### src/rtl/imem_loader.sv
// imem_loader: receives a byte stream over valid/ready, assembles little-endian
// 32-bit words and writes them into the instruction memory starting at BASE_ADDR.
// The core is held in reset (cpu_hold) while a load is in progress.
// Stream format: 4-byte length N, then N little-endian payload words.
// Optional feature macro: IMEM_LOADER_CKSUM_EN appends a 4-byte trailer that must
// equal the modulo-2^32 sum of all payload words.
module imem_loader #(
  parameter logic [31:0] BASE_ADDR = 32'h0100_0000,
  parameter int unsigned MAX_WORDS = 1024
) (
  input  logic        clock,
  input  logic        reset,
  input  logic        start,
  input  logic        s_valid,
  input  logic [7:0]  s_data,
  output logic        s_ready,
  output logic [31:0] mem_address,
  output logic [31:0] mem_data_in,
  output logic        mem_read_write,
  output logic        busy,
  output logic        cpu_hold,
  output logic        done,
  output logic        error,
  output logic [31:0] word_count
);

  typedef enum logic [2:0] {
    S_IDLE,
    S_LEN,
    S_DATA,
    S_WRITE,
    S_DONE,
`ifdef IMEM_LOADER_CKSUM_EN
    S_CKSUM,
`endif
    S_ERROR
  } state_t;

  state_t      state_q, state_d;
  logic        s_ready_q, ready_d;
  logic        mem_rw_q;
  logic        busy_q, busy_d;
  logic        done_q, error_q;
  logic [31:0] word_count_q;
  logic [31:0] mem_address_q, mem_data_in_q;
  logic [1:0]  byte_q;
  logic [23:0] asm_q;
  logic [31:0] idx_q;
`ifdef IMEM_LOADER_CKSUM_EN
  logic [31:0] sum_q;
`endif

  logic        accept;
  logic        last_byte;
  logic [31:0] word_full;

  assign accept    = s_valid && s_ready_q;
  assign last_byte = accept && (byte_q == 2'd3);
  // The 4th byte is taken straight from the stream so the full word is
  // available on the accepting edge without an extra cycle.
  assign word_full = {s_data, asm_q};

  // Next-state decode plus the output values the next state will present.
  always_comb begin
    state_d = state_q;
    ready_d = 1'b0;
    busy_d  = 1'b0;
    case (state_q)
      S_IDLE, S_DONE, S_ERROR: begin
        if (start) state_d = S_LEN;
      end
      S_LEN: begin
        if (last_byte) begin
          if (word_full == '0) begin
`ifdef IMEM_LOADER_CKSUM_EN
            state_d = S_CKSUM;
`else
            state_d = S_DONE;
`endif
          end else if (word_full > 32'(MAX_WORDS)) begin
            state_d = S_ERROR;
          end else begin
            state_d = S_DATA;
          end
        end
      end
      S_DATA: begin
        if (last_byte) state_d = S_WRITE;
      end
      S_WRITE: begin
        if (idx_q + 32'd1 == word_count_q) begin
`ifdef IMEM_LOADER_CKSUM_EN
          state_d = S_CKSUM;
`else
          state_d = S_DONE;
`endif
        end else begin
          state_d = S_DATA;
        end
      end
`ifdef IMEM_LOADER_CKSUM_EN
      S_CKSUM: begin
        if (last_byte) state_d = (word_full == sum_q) ? S_DONE : S_ERROR;
      end
`endif
      default: state_d = S_IDLE;
    endcase

    case (state_d)
      S_LEN, S_DATA: begin
        ready_d = 1'b1;
        busy_d  = 1'b1;
      end
`ifdef IMEM_LOADER_CKSUM_EN
      S_CKSUM: begin
        ready_d = 1'b1;
        busy_d  = 1'b1;
      end
`endif
      S_WRITE: busy_d = 1'b1;
      default: ;
    endcase
  end

  // State register, registered outputs and datapath.
  always_ff @(posedge clock) begin
    if (reset) begin
      state_q       <= S_IDLE;
      s_ready_q     <= 1'b0;
      mem_rw_q      <= 1'b0;
      busy_q        <= 1'b0;
      done_q        <= 1'b0;
      error_q       <= 1'b0;
      word_count_q  <= '0;
      mem_address_q <= BASE_ADDR;
      mem_data_in_q <= '0;
      byte_q        <= '0;
      asm_q         <= '0;
      idx_q         <= '0;
`ifdef IMEM_LOADER_CKSUM_EN
      sum_q         <= '0;
`endif
    end else begin
      state_q   <= state_d;
      s_ready_q <= ready_d;
      busy_q    <= busy_d;
      mem_rw_q  <= (state_d == S_WRITE);
      done_q    <= (state_d == S_DONE);
      error_q   <= (state_d == S_ERROR);

      if (accept) begin
        byte_q <= byte_q + 2'd1;
        case (byte_q)
          2'd0:    asm_q[7:0]   <= s_data;
          2'd1:    asm_q[15:8]  <= s_data;
          2'd2:    asm_q[23:16] <= s_data;
          default: ;
        endcase
      end

      case (state_q)
        S_IDLE, S_DONE, S_ERROR: begin
          if (start) begin
            byte_q <= '0;
            idx_q  <= '0;
`ifdef IMEM_LOADER_CKSUM_EN
            sum_q  <= '0;
`endif
          end
        end
        S_LEN: begin
          if (last_byte) word_count_q <= word_full;
        end
        S_DATA: begin
          if (last_byte) begin
            mem_data_in_q <= word_full;
            mem_address_q <= BASE_ADDR + (idx_q << 2);
`ifdef IMEM_LOADER_CKSUM_EN
            sum_q         <= sum_q + word_full;
`endif
          end
        end
        S_WRITE: idx_q <= idx_q + 32'd1;
        default: ;
      endcase
    end
  end

  assign s_ready        = s_ready_q;
  assign mem_address    = mem_address_q;
  assign mem_data_in    = mem_data_in_q;
  assign mem_read_write = mem_rw_q;
  assign busy           = busy_q;
  assign cpu_hold       = busy_q;
  assign done           = done_q;
  assign error          = error_q;
  assign word_count     = word_count_q;

endmodule

### config.mk
export PLATFORM = asap7
export DESIGN_NAME = imem_loader
export DESIGN_NICKNAME = d
export VERILOG_FILES = /design/src/rtl/imem_loader.sv
export SDC_FILE = /design/constraint.sdc
export NUM_CORES = 1
export LEC_CHECK = 0
export BUFFER_PORTS_ARGS = -buffer_cell BUFx2_ASAP7_75t_R
export CAP_MARGIN = 15
export CORE_AREA = 1 1 16.3 16.5
export CORNER = BC
export CTS_BUF_LIST = BUFx16f_ASAP7_75t_R
export DETAILED_ROUTE_END_ITERATION = 16
export DIE_AREA = 0 0 17.3 17.5
export PLACE_DENSITY_LB_ADDON = 0.3
export SLEW_MARGIN = 20
export SYNTH_ARGS = -nofsm -noshare
export SYNTH_HDL_FRONTEND = slang
export SYNTH_SLANG_ARGS = --single-unit
### constraint.sdc
# times in ps, capacitances in fF
create_clock -name clock -period 350 [get_ports clock]
set_clock_uncertainty 20 [all_clocks]
set_input_delay 70 -clock clock [delete_from_list [all_inputs] [get_ports clock]]
set_output_delay 70 -clock clock [all_outputs]
set_load 2 [all_outputs]
==> run metrics, run 1 <==
slew at the pin closest to its max-slew limit=between 100 and 150 ps; critical path peak fanout=8; Post-synth top flop=DFFHQNx1_ASAP7_75t_R; total routing usage reported by global routing=0.104; number of nets still failing antenna checks after routing=0; Antenna diodes=0; VDD IR-drop max=~6 mV; fraction of the cycle the final worst path needs=0.982; fill count=~1,200; setup repair after global routing missed its margin=false; height of the die=between 15 and 20 um; Final GP Congestion=slightly below 0.6; maximum buffer depth of the clock tree=2; area of the mapped netlist=~120 um^2; FF-to-FF setup slack=~6.3 ps; length of the first detailed-routing pass in iterations=4; TritonCTS clock tree=built; result of the run=finished, final reports clean; Final #Nets=roughly 1,100; routed wl M3=approximately 1.2 mm; number of H-tree levels=4; count of cell types in the netlist=37; required time of the worst setup path=roughly 370 ps; cell count after placement=about 1,200; clock latency of the later-clocked register in the worst-skew pair=between 40 and 50 ps; setup TNS after final layout=0 ps; residual DRC count=0; CTS Root Buffer Type=BUFx16f_ASAP7_75t_R; Yosys warning count=1; Area Overhead vs Synth=15.2%; Cell Pwr Density=11,400 nW/um^2; number of DRC markers in iteration 0=252; cell types occupying the most area after synthesis=DFFHQNx1_ASAP7_75t_R, OA211x2_ASAP7_75t_R, NAND2x1_ASAP7_75t_R; routed wl M4=roughly 270 um; min cycle time layout=344 ps; Num CTS Buffers=17; end-of-flow core utilization=0.588; hold crit path type=flop to flop; Place WS=3.54 ps; total wirelength of the detailed-routed design=between 2 and 3 mm; cell accounting for the most synthesized area=DFFHQNx1_ASAP7_75t_R; most frequent cells after synthesis=DFFHQNx1_ASAP7_75t_R, INVx1_ASAP7_75t_R, OA211x2_ASAP7_75t_R, NAND2x1_ASAP7_75t_R, BUFx2_ASAP7_75t_R; Total Power=around 1.6 mW; Rel. slew slack=0.537; vias in the first global route=slightly below 8,000; end of the worst register-to-register path=s_ready; Die Span X=between 15 and 20 um; final setup slack of the worst path=6.35 ps; wire length the detailed router placed on M2=approximately 1.0 mm; Initial Util=0.511; Setup CP Type=flop to flop; logic depth of the worst register-to-register path=10; Crit. End Element=flop; Die ar.=a little over 300 um^2; CP startpoint=idx_q[13]; post-CTS setup buffers=0; fmax=around 2900 MHz; count of clock tree sinks=160; maximum number of pins on one net before global-route repair=54; origin of the critical flop-to-flop path=idx_q[13]; share of the synthesized area in the top cell type=0.390; via count=a little under 9,000; fraction of the yosys area taken by sequential cells=0.390; number of ports placed on the die boundary=114; Core Area=roughly 230 um^2; total count of max-transition violations in the final report=0; Clock Pin Slew Worst Setup and Hold Paths=between 10 and 15 ps; Site Rows=57; critical path launch point type=flop; final hold violation count=0; arrival time reported for the critical path endpoint=366 ps; Max-Cap Viols=0; minimum hold slack=27.7 ps; total cell area at the placement stage=130 um^2; count of non-filler cells in the finished layout=1,188; share of flip-flops with an asynchronous set or reset=0; Port Buffers=about 110; Post-DP HPWL=1.88 mm; final routed wire length divided by cell count=about 2.2 um; total global routing overflow=0; count of endpoints failing setup in the final report=0; wire length of the first global-routing pass=4.02 mm; crit path capture=s_ready; number of vias per cell=7.45; per-instance average area after synthesis=~0.13 um^2; fraction of layout instances using a drive strength above 1=0.399; post-route cell area=around 140 um^2; flip-flop and latch count after synthesis=160; Leak=97.7 nW; Gate Count Post-Synth=roughly 960
==> cell type report <==
type,instances,area (um^2),share of cell area
multi-input combinational,559,60.2,0.437
sequential,160,46.7,0.339
timing repair buffer,162,12.9,0.0938
inverter,160,7.01,0.0509
clock buffer,17,5.45,0.0396
tap,114,3.32,0.0241
clock inverter,14,2.19,0.0159
tie,2,0.0875,0.000635
==> sequential cells by signal, indices dropped and copies added, names as in the netlist <==
register        flops
mem_read_write      1
word_count         32
done                1
state_q             3
mem_address        30
byte_q              2
idx_q              32
mem_data_in        32
busy                1
error               1
asm_q              24
s_ready             1
==> cell families after synthesis <==
group	share of synthesized area
buf+inv	0.107
flops	0.390
compound gates	0.212
simple gates	0.231
other cells	0.000365
xor+xnor	0.0592
==> cell usage in the layout, fill, tap and decap left out, drive strengths merged <==
cell     netlist  layout
AO32           6       6
BUF           75     179
AND3          13      13
AOI22          5       5
OR2           29      29
CKINVDC        0       4
OA31           1       1
NOR3          10      10
DFFHQN       160     160
OAI22          2       2
AND4          10      10
XOR2           5       5
AOI211         3       3
NOR2          31      31
OAI21         10      10
OR3           36      36
AND2          13      13
AO21          36      36
XNOR2         39      39
AO221          2       2
INV          160     170
AO31           2       2
OA211        119     119
TIELO          1       2
NAND3          1       1
OR5           11      11
AND5           8       8
AO22           1       1
AOI21         12      12
OA21          24      24
OR4           25      25
NAND2        105     105
==> critical path: stages (launching register included) <==
cell	delay, ps
DFFHQNx1_ASAP7_75t_R	46
OR4x1_ASAP7_75t_R	36
OR5x2_ASAP7_75t_R	50
BUFx4f_ASAP7_75t_R	23
NOR2x2_ASAP7_75t_R	13
XNOR2x1_ASAP7_75t_R	17
AND5x1_ASAP7_75t_R	29
AND5x1_ASAP7_75t_R	32
NAND2x1_ASAP7_75t_R	7
OA211x2_ASAP7_75t_R	35
AO32x1_ASAP7_75t_R	26
==> power by group <==
part / internal, mW / total, mW / switching, mW
Combinational: 0.0199 / 0.0535 / 0.0335
Clock: 0.471 / 0.810 / 0.339
Sequential: 0.697 / 0.701 / 0.00423
Total: 1.19 / 1.56 / 0.376
==> timing repair <==
item,4_1_cts,5_1_grt
hold buffers,0,0
setup endpoints to repair,0,1
endpoints found under the hold margin,0,0
resized for setup,0,2
==> worst min-delay path by stage <==
stage	start	end	slack, ps	cells past startpoint
5_1_grt	s_data[4]	asm_q[20]	29	2
3_3_place_gp	mem_address[24]	mem_address[24]	28	2
3_5_place_dp	mem_address[24]	mem_address[24]	27	2
2_1_floorplan	mem_address[24]	mem_address[24]	26	2
4_1_cts	s_data[4]	asm_q[20]	25	2
6_report	mem_address[24]	mem_address[24]	28	2
==> metal layers <==
metal | GRT usage | share of wire | vias to the layer above
M7 | 0 | 0 | -
M3 | 0.200 | 0.47 | 555
M6 | 0 | 0 | 0
M1 | - | - | 3407
M5 | 0.0285 | 0.031 | 0
M4 | 0.0337 | 0.10 | 104
M2 | 0.245 | 0.40 | 4789
Note: power is estimated with default switching activity, not from simulation.
==> run 2, diff against run 1 <==
--- a/config.mk
+++ b/config.mk
@@ -5,13 +5,15 @@
 export SDC_FILE = /design/constraint.sdc
 export NUM_CORES = 1
 export LEC_CHECK = 0
-export BUFFER_PORTS_ARGS = -buffer_cell BUFx2_ASAP7_75t_R
+export BUFFER_PORTS_ARGS = -buffer_cell BUFx4_ASAP7_75t_R
 export CAP_MARGIN = 15
-export CORE_AREA = 1 1 16.3 16.5
+export CELL_PAD_IN_SITES_DETAIL_PLACEMENT = 0
+export CELL_PAD_IN_SITES_GLOBAL_PLACEMENT = 2
+export CORE_AREA = 1 1 19.9 20.1
 export CORNER = BC
 export CTS_BUF_LIST = BUFx16f_ASAP7_75t_R
 export DETAILED_ROUTE_END_ITERATION = 16
-export DIE_AREA = 0 0 17.3 17.5
+export DIE_AREA = 0 0 20.9 21.1
 export PLACE_DENSITY_LB_ADDON = 0.3
 export SLEW_MARGIN = 20
 export SYNTH_ARGS = -nofsm -noshare
==> run 2 against run 1 <==
Effect of this change: hold slack gained 0.51 ps; critical path depth stayed put; sequential share of layout area is 1.0 points lower; critical endpoint unchanged; flip-flop and latch count stayed put; maximum frequency rose by 0.53%; setup slack better by 1.8 ps; routed wire length increased by 16%; final area grew 3.1%; global-route usage is 2.0 points lower; clock power grew 7.5%; count of clock-buffer cells in the layout increased by 3; non-clock buffer count increased by 2.
==> run metrics, run 2 (same netlist as run 1, synthesis figures left out) <==
total cell area at the placement stage=approximately 130 um^2; min cycle time layout=roughly 340 ps; cell count after placement=~1,200; wire length of the first global-routing pass=approximately 4.5 mm; CTS Root Buffer Type=BUFx16f_ASAP7_75t_R; setup repair after global routing missed its margin=false; arrival time reported for the critical path endpoint=approximately 370 ps; Num CTS Buffers=17; Area Overhead vs Synth=18.7%; most common cell after layout, fill and taps aside=INVx1_ASAP7_75t_R; slew at the pin closest to its max-slew limit=132 ps; total global routing overflow=0; number of DRC markers in iteration 0=197; final hold violation count=0; Initial Util=0.336; post-CTS setup buffers=0; chain of cells forming the critical path=OR4x1 > OR5x1 > BUFx3 > NOR3x1 > AO221x1 > AND5x1 > AND5x1 > NAND2x1 > OA211x2 > AO32x1; total count of max-transition violations in the final report=0; post-route cell area=around 140 um^2; fmax=~3000 MHz; length of the first detailed-routing pass in iterations=4; TritonCTS clock tree=built; Die ar.=approximately 440 um^2; Place WS=around 7.7 ps; end of the worst register-to-register path=s_ready; result of the run=finished, final reports clean; number of vias per cell=about 7; Total Power=1.63 mW; hold bufs inserted after CTS=0; number of nets still failing antenna checks after routing=0; min-delay src=mem_address[24]; Rel. slew slack=0.587; cell depth of the worst min-delay path=2; origin of the critical flop-to-flop path=idx_q[13]; maximum number of pins on one net before global-route repair=78; Final GP Congestion=between 0.5 and 0.6; count of non-filler cells in the finished layout=about 1,200; Site Rows=70; Antenna diodes=0; top library cells by usage in the layout, fill and taps aside=INVx1_ASAP7_75t_R, DFFHQNx1_ASAP7_75t_R, OA211x2_ASAP7_75t_R, BUFx4_ASAP7_75t_R, NAND2x1_ASAP7_75t_R; Max-Cap Viols=0; vias in the first global route=between 7,000 and 8,000; hold crit path type=flop to flop; Cell Pwr Density=between 10,000 and 15,000 nW/um^2; fraction of the cycle the final worst path needs=0.977; critical path peak fanout=7; hold-critical path endpoint=mem_address[24]; FF-to-FF setup slack=between 8 and 9 ps; Core Area=about 360 um^2; via count=8,762; Leak=104 nW; Port Buffers=111; Final #Nets=1,076; total wirelength of the detailed-routed design=~3.0 mm; delay of the slowest cell on the worst path=49 ps; logic depth of the worst register-to-register path=10; Clock Pin Slew Worst Setup and Hold Paths=roughly 11 ps; height of the die=21.1 um; number of H-tree levels=4; end-of-flow core utilization=0.399; CP dominant cell by count=AND5x1_ASAP7_75t_R; critical path launch point type=flop; setup TNS after final layout=0 ps; CP max-delay cell=OR5x1_ASAP7_75t_R; total of cells resized after clock tree synthesis=0; residual DRC count=0; number of ports placed on the die boundary=114; count of clock tree sinks=between 150 and 200; Die Span X=approximately 21 um; Crit. End Element=flop; required time of the worst setup path=roughly 380 ps; final setup slack of the worst path=just over 8 ps; total routing usage reported by global routing=0.0831; Post-DP HPWL=2.19 mm; final routed wire length divided by cell count=around 2.5 um; minimum hold slack=about 28 ps; clock latency of the later-clocked register in the worst-skew pair=51 ps; VDD IR-drop max=around 5.6 mV; fraction of layout instances using a drive strength above 1=0.397; Setup CP Type=flop to flop; maximum buffer depth of the clock tree=2; count of endpoints failing setup in the final report=0
run 2: layer usage:
layer  vias up  track usage  wire [um]
M2        4856        0.204       1350
M4          79       0.0220        186
M5           0       0.0202         63
M6           0            0          0
M7           -            0          0
M3         414        0.160       1440
M1        3413            -          -
run 2: power by group:
| group | switching (mW) | internal (mW) | total (mW) |
|---|---|---|---|
| Combinational | 0.0340 | 0.0218 | 0.0559 |
| Sequential | 0.00437 | 0.697 | 0.702 |
| Clock | 0.333 | 0.538 | 0.871 |
run 2: worst max path at each step:
stage	start	cells after the start	to
floorplan	idx_q[2]	12	s_ready
global placement	idx_q[13]	10	s_ready
detailed placement	idx_q[11]	9	s_ready
CTS	idx_q[13]	10	s_ready
global route	idx_q[13]	10	s_ready
finish	idx_q[13]	10	s_ready
run 2: cell type report:
class / count / area [um^2]
Tap cell: 140 / 4.08
Inverter: 160 / 7.01
Multi-Input combinational cell: 559 / 60.1
Sequential cell: 160 / 46.7
Timing Repair Buffer: 164 / 16.5
Fill cell: 1807 / 214
Clock inverter: 12 / 1.14
Clock buffer: 20 / 6.42
Tie cell: 2 / 0.0875
run 2: critical path, delay by kind of cell (launching register included):
kind	cells	cell delay (ps)
AO/OA/AOI/OAI	3	78
flip-flops	1	46
AND/OR/NAND/NOR	6	167
buffers and inverters	1	27
==> run 3, diff against run 2 <==
--- a/config.mk
+++ b/config.mk
@@ -7,13 +7,11 @@
 export LEC_CHECK = 0
 export BUFFER_PORTS_ARGS = -buffer_cell BUFx4_ASAP7_75t_R
 export CAP_MARGIN = 15
-export CELL_PAD_IN_SITES_DETAIL_PLACEMENT = 0
-export CELL_PAD_IN_SITES_GLOBAL_PLACEMENT = 2
-export CORE_AREA = 1 1 19.9 20.1
+export CORE_AREA = 1 1 16.3 16.5
 export CORNER = BC
 export CTS_BUF_LIST = BUFx16f_ASAP7_75t_R
 export DETAILED_ROUTE_END_ITERATION = 16
-export DIE_AREA = 0 0 20.9 21.1
+export DIE_AREA = 0 0 17.3 17.5
 export PLACE_DENSITY_LB_ADDON = 0.3
 export SLEW_MARGIN = 20
 export SYNTH_ARGS = -nofsm -noshare
==> run 3 against run 2 <==
Effect of this change: setup slack lost 2.1 ps; sequential power about the same; largest power group unchanged; non-clock buffer count decreased by 2.
==> run metrics, run 3 (same netlist as run 1, synthesis figures left out) <==
fill count=around 1,200; Site Rows=57; Max-Cap Viols=0; Antenna diodes=0; Initial Util=0.511; count of clock tree sinks=160; number of ports placed on the die boundary=about 110; clock latency of the later-clocked register in the worst-skew pair=roughly 48 ps; Setup CP Type=flop to flop; min-delay src=mem_address[24]; setup TNS after final layout=0 ps; height of the die=around 18 um; final setup slack of the worst path=~6.1 ps; wire length of the first global-routing pass=roughly 4 mm; Total Power=approximately 1.6 mW; top library cells by usage in the layout, fill and taps aside=INVx1_ASAP7_75t_R, DFFHQNx1_ASAP7_75t_R, OA211x2_ASAP7_75t_R, BUFx4_ASAP7_75t_R, NAND2x1_ASAP7_75t_R; final hold violation count=0; TritonCTS clock tree=built; Leak=between 100 and 150 nW; Place WS=between 7 and 8 ps; Core Area=around 230 um^2; number of nets still failing antenna checks after routing=0; via count=about 8,800; CP dominant cell by count=AND5x1_ASAP7_75t_R; result of the run=finished, final reports clean; chain of cells forming the critical path=OR4x1 > OR5x2 > BUFx3 > NOR2x2 > XNOR2x1 > AND5x1 > AND5x1 > NAND2x1 > OA211x2 > AO32x1; total cell area at the placement stage=around 130 um^2; Post-DP HPWL=between 1.5 and 2 mm; CP max-delay cell=OR5x2_ASAP7_75t_R; Final GP Congestion=between 0.5 and 0.6; fraction of layout instances using a drive strength above 1=0.397; post-route cell area=between 100 and 150 um^2; Die ar.=~300 um^2; Area Overhead vs Synth=17.9%; residual DRC count=0; total buffers and inverters traversed by the critical path=1; Crit. End Element=flop; end-of-flow core utilization=0.602; total wirelength of the detailed-routed design=2.62 mm; min cycle time layout=between 300 and 400 ps; register cell area after layout=46.7 um^2; delay of the slowest cell on the worst path=48 ps; fmax=roughly 2900 MHz; total global routing overflow=0; final routed wire length divided by cell count=~2.2 um; number of DRC markers in iteration 0=~250; fraction of the cycle the final worst path needs=0.983; critical path peak fanout=8; Cell Pwr Density=11,300 nW/um^2; vias in the first global route=7,976; arrival time reported for the critical path endpoint=365 ps; count of endpoints failing setup in the final report=0; total routing usage reported by global routing=0.105; hold crit path type=flop to flop; Die Span X=17.3 um; count of non-filler cells in the finished layout=about 1,200; minimum hold slack=~28 ps; origin of the critical flop-to-flop path=idx_q[14]; Port Buffers=around 110; footprint of the multi-input gates=60.2 um^2; maximum buffer depth of the clock tree=2; number of H-tree levels=4; slew at the pin closest to its max-slew limit=between 150 and 200 ps; length of the first detailed-routing pass in iterations=4; CTS Root Buffer Type=BUFx16f_ASAP7_75t_R; Num CTS Buffers=17; required time of the worst setup path=about 370 ps; cell class contributing the biggest share of worst-path delay=simple AND/OR/NAND/NOR gates; number of vias per cell=roughly 7.4; CP startpoint=idx_q[14]; VDD IR-drop max=5.68 mV; maximum number of pins on one net before global-route repair=66; cell count after placement=between 1,000 and 1,500; total count of max-transition violations in the final report=0; setup repair after global routing missed its margin=false; Final #Nets=1,074; Clock Pin Slew Worst Setup and Hold Paths=10 ps; Rel. slew slack=0.527; critical path launch point type=flop
[run 3: changes by cell type in the layout (fill, tap and decap cells not counted), sizes merged]
cell  delta
INV      -1
BUF      -3
[run 3: layout make-up]
class	count	share of cell area
Clock buffer	19	0.0432
Clock inverter	11	0.00837
Inverter	160	0.0497
Multi-Input combinational cell	559	0.426
Sequential cell	160	0.331
Tap cell	114	0.0236
Tie cell	2	0.000620
Timing Repair Buffer	162	0.117
[run 3: repair_timing]
action                     CTS  global route
setup endpoints to repair    0             1
hold buffers                 0             0
gates resized for setup      0             1
setup buffers                0             0
[run 3: report_power, final]
part | total, mW | switching [mW] | leakage [nW] | internal [mW]
Combinational | 0.0553 | 0.0335 | 70.3 | 0.0217
Clock | 0.839 | 0.326 | 6.93 | 0.513
Sequential | 0.702 | 0.00418 | 26.3 | 0.698
Total | 1.60 | 0.364 | 104 | 1.23
[run 3: final timing paths]
check | end | slack [ps] | cells after the start
setup / recovery | s_ready | 6 | 10
hold / removal | mem_address[24] | 28 | 2
setup reg to reg | s_ready | 6 | 10
hold reg to reg | mem_address[24] | 28 | 2
[run 3: per-layer routing]
| layer | global-route usage | routed length [um] | vias to the layer above |
|---|---|---|---|
| M7 | 0 | 0 | - |
| M6 | 0 | 0 | 0 |
| M5 | 0.0260 | 68 | 0 |
| M4 | 0.0291 | 275 | 86 |
| M3 | 0.206 | 1250 | 581 |
| M2 | 0.250 | 1030 | 4700 |
| M1 | - | - | 3406 |
[run 3: worst min-delay path, delay by kind of cell (launching register included)]
| kind | cells | cell delay, ps |
|---|---|---|
| DFF | 1 | 39 |
| AOI/OAI and AO/OA | 1 | 13 |
| and+or+nand+nor | 1 | 7 |
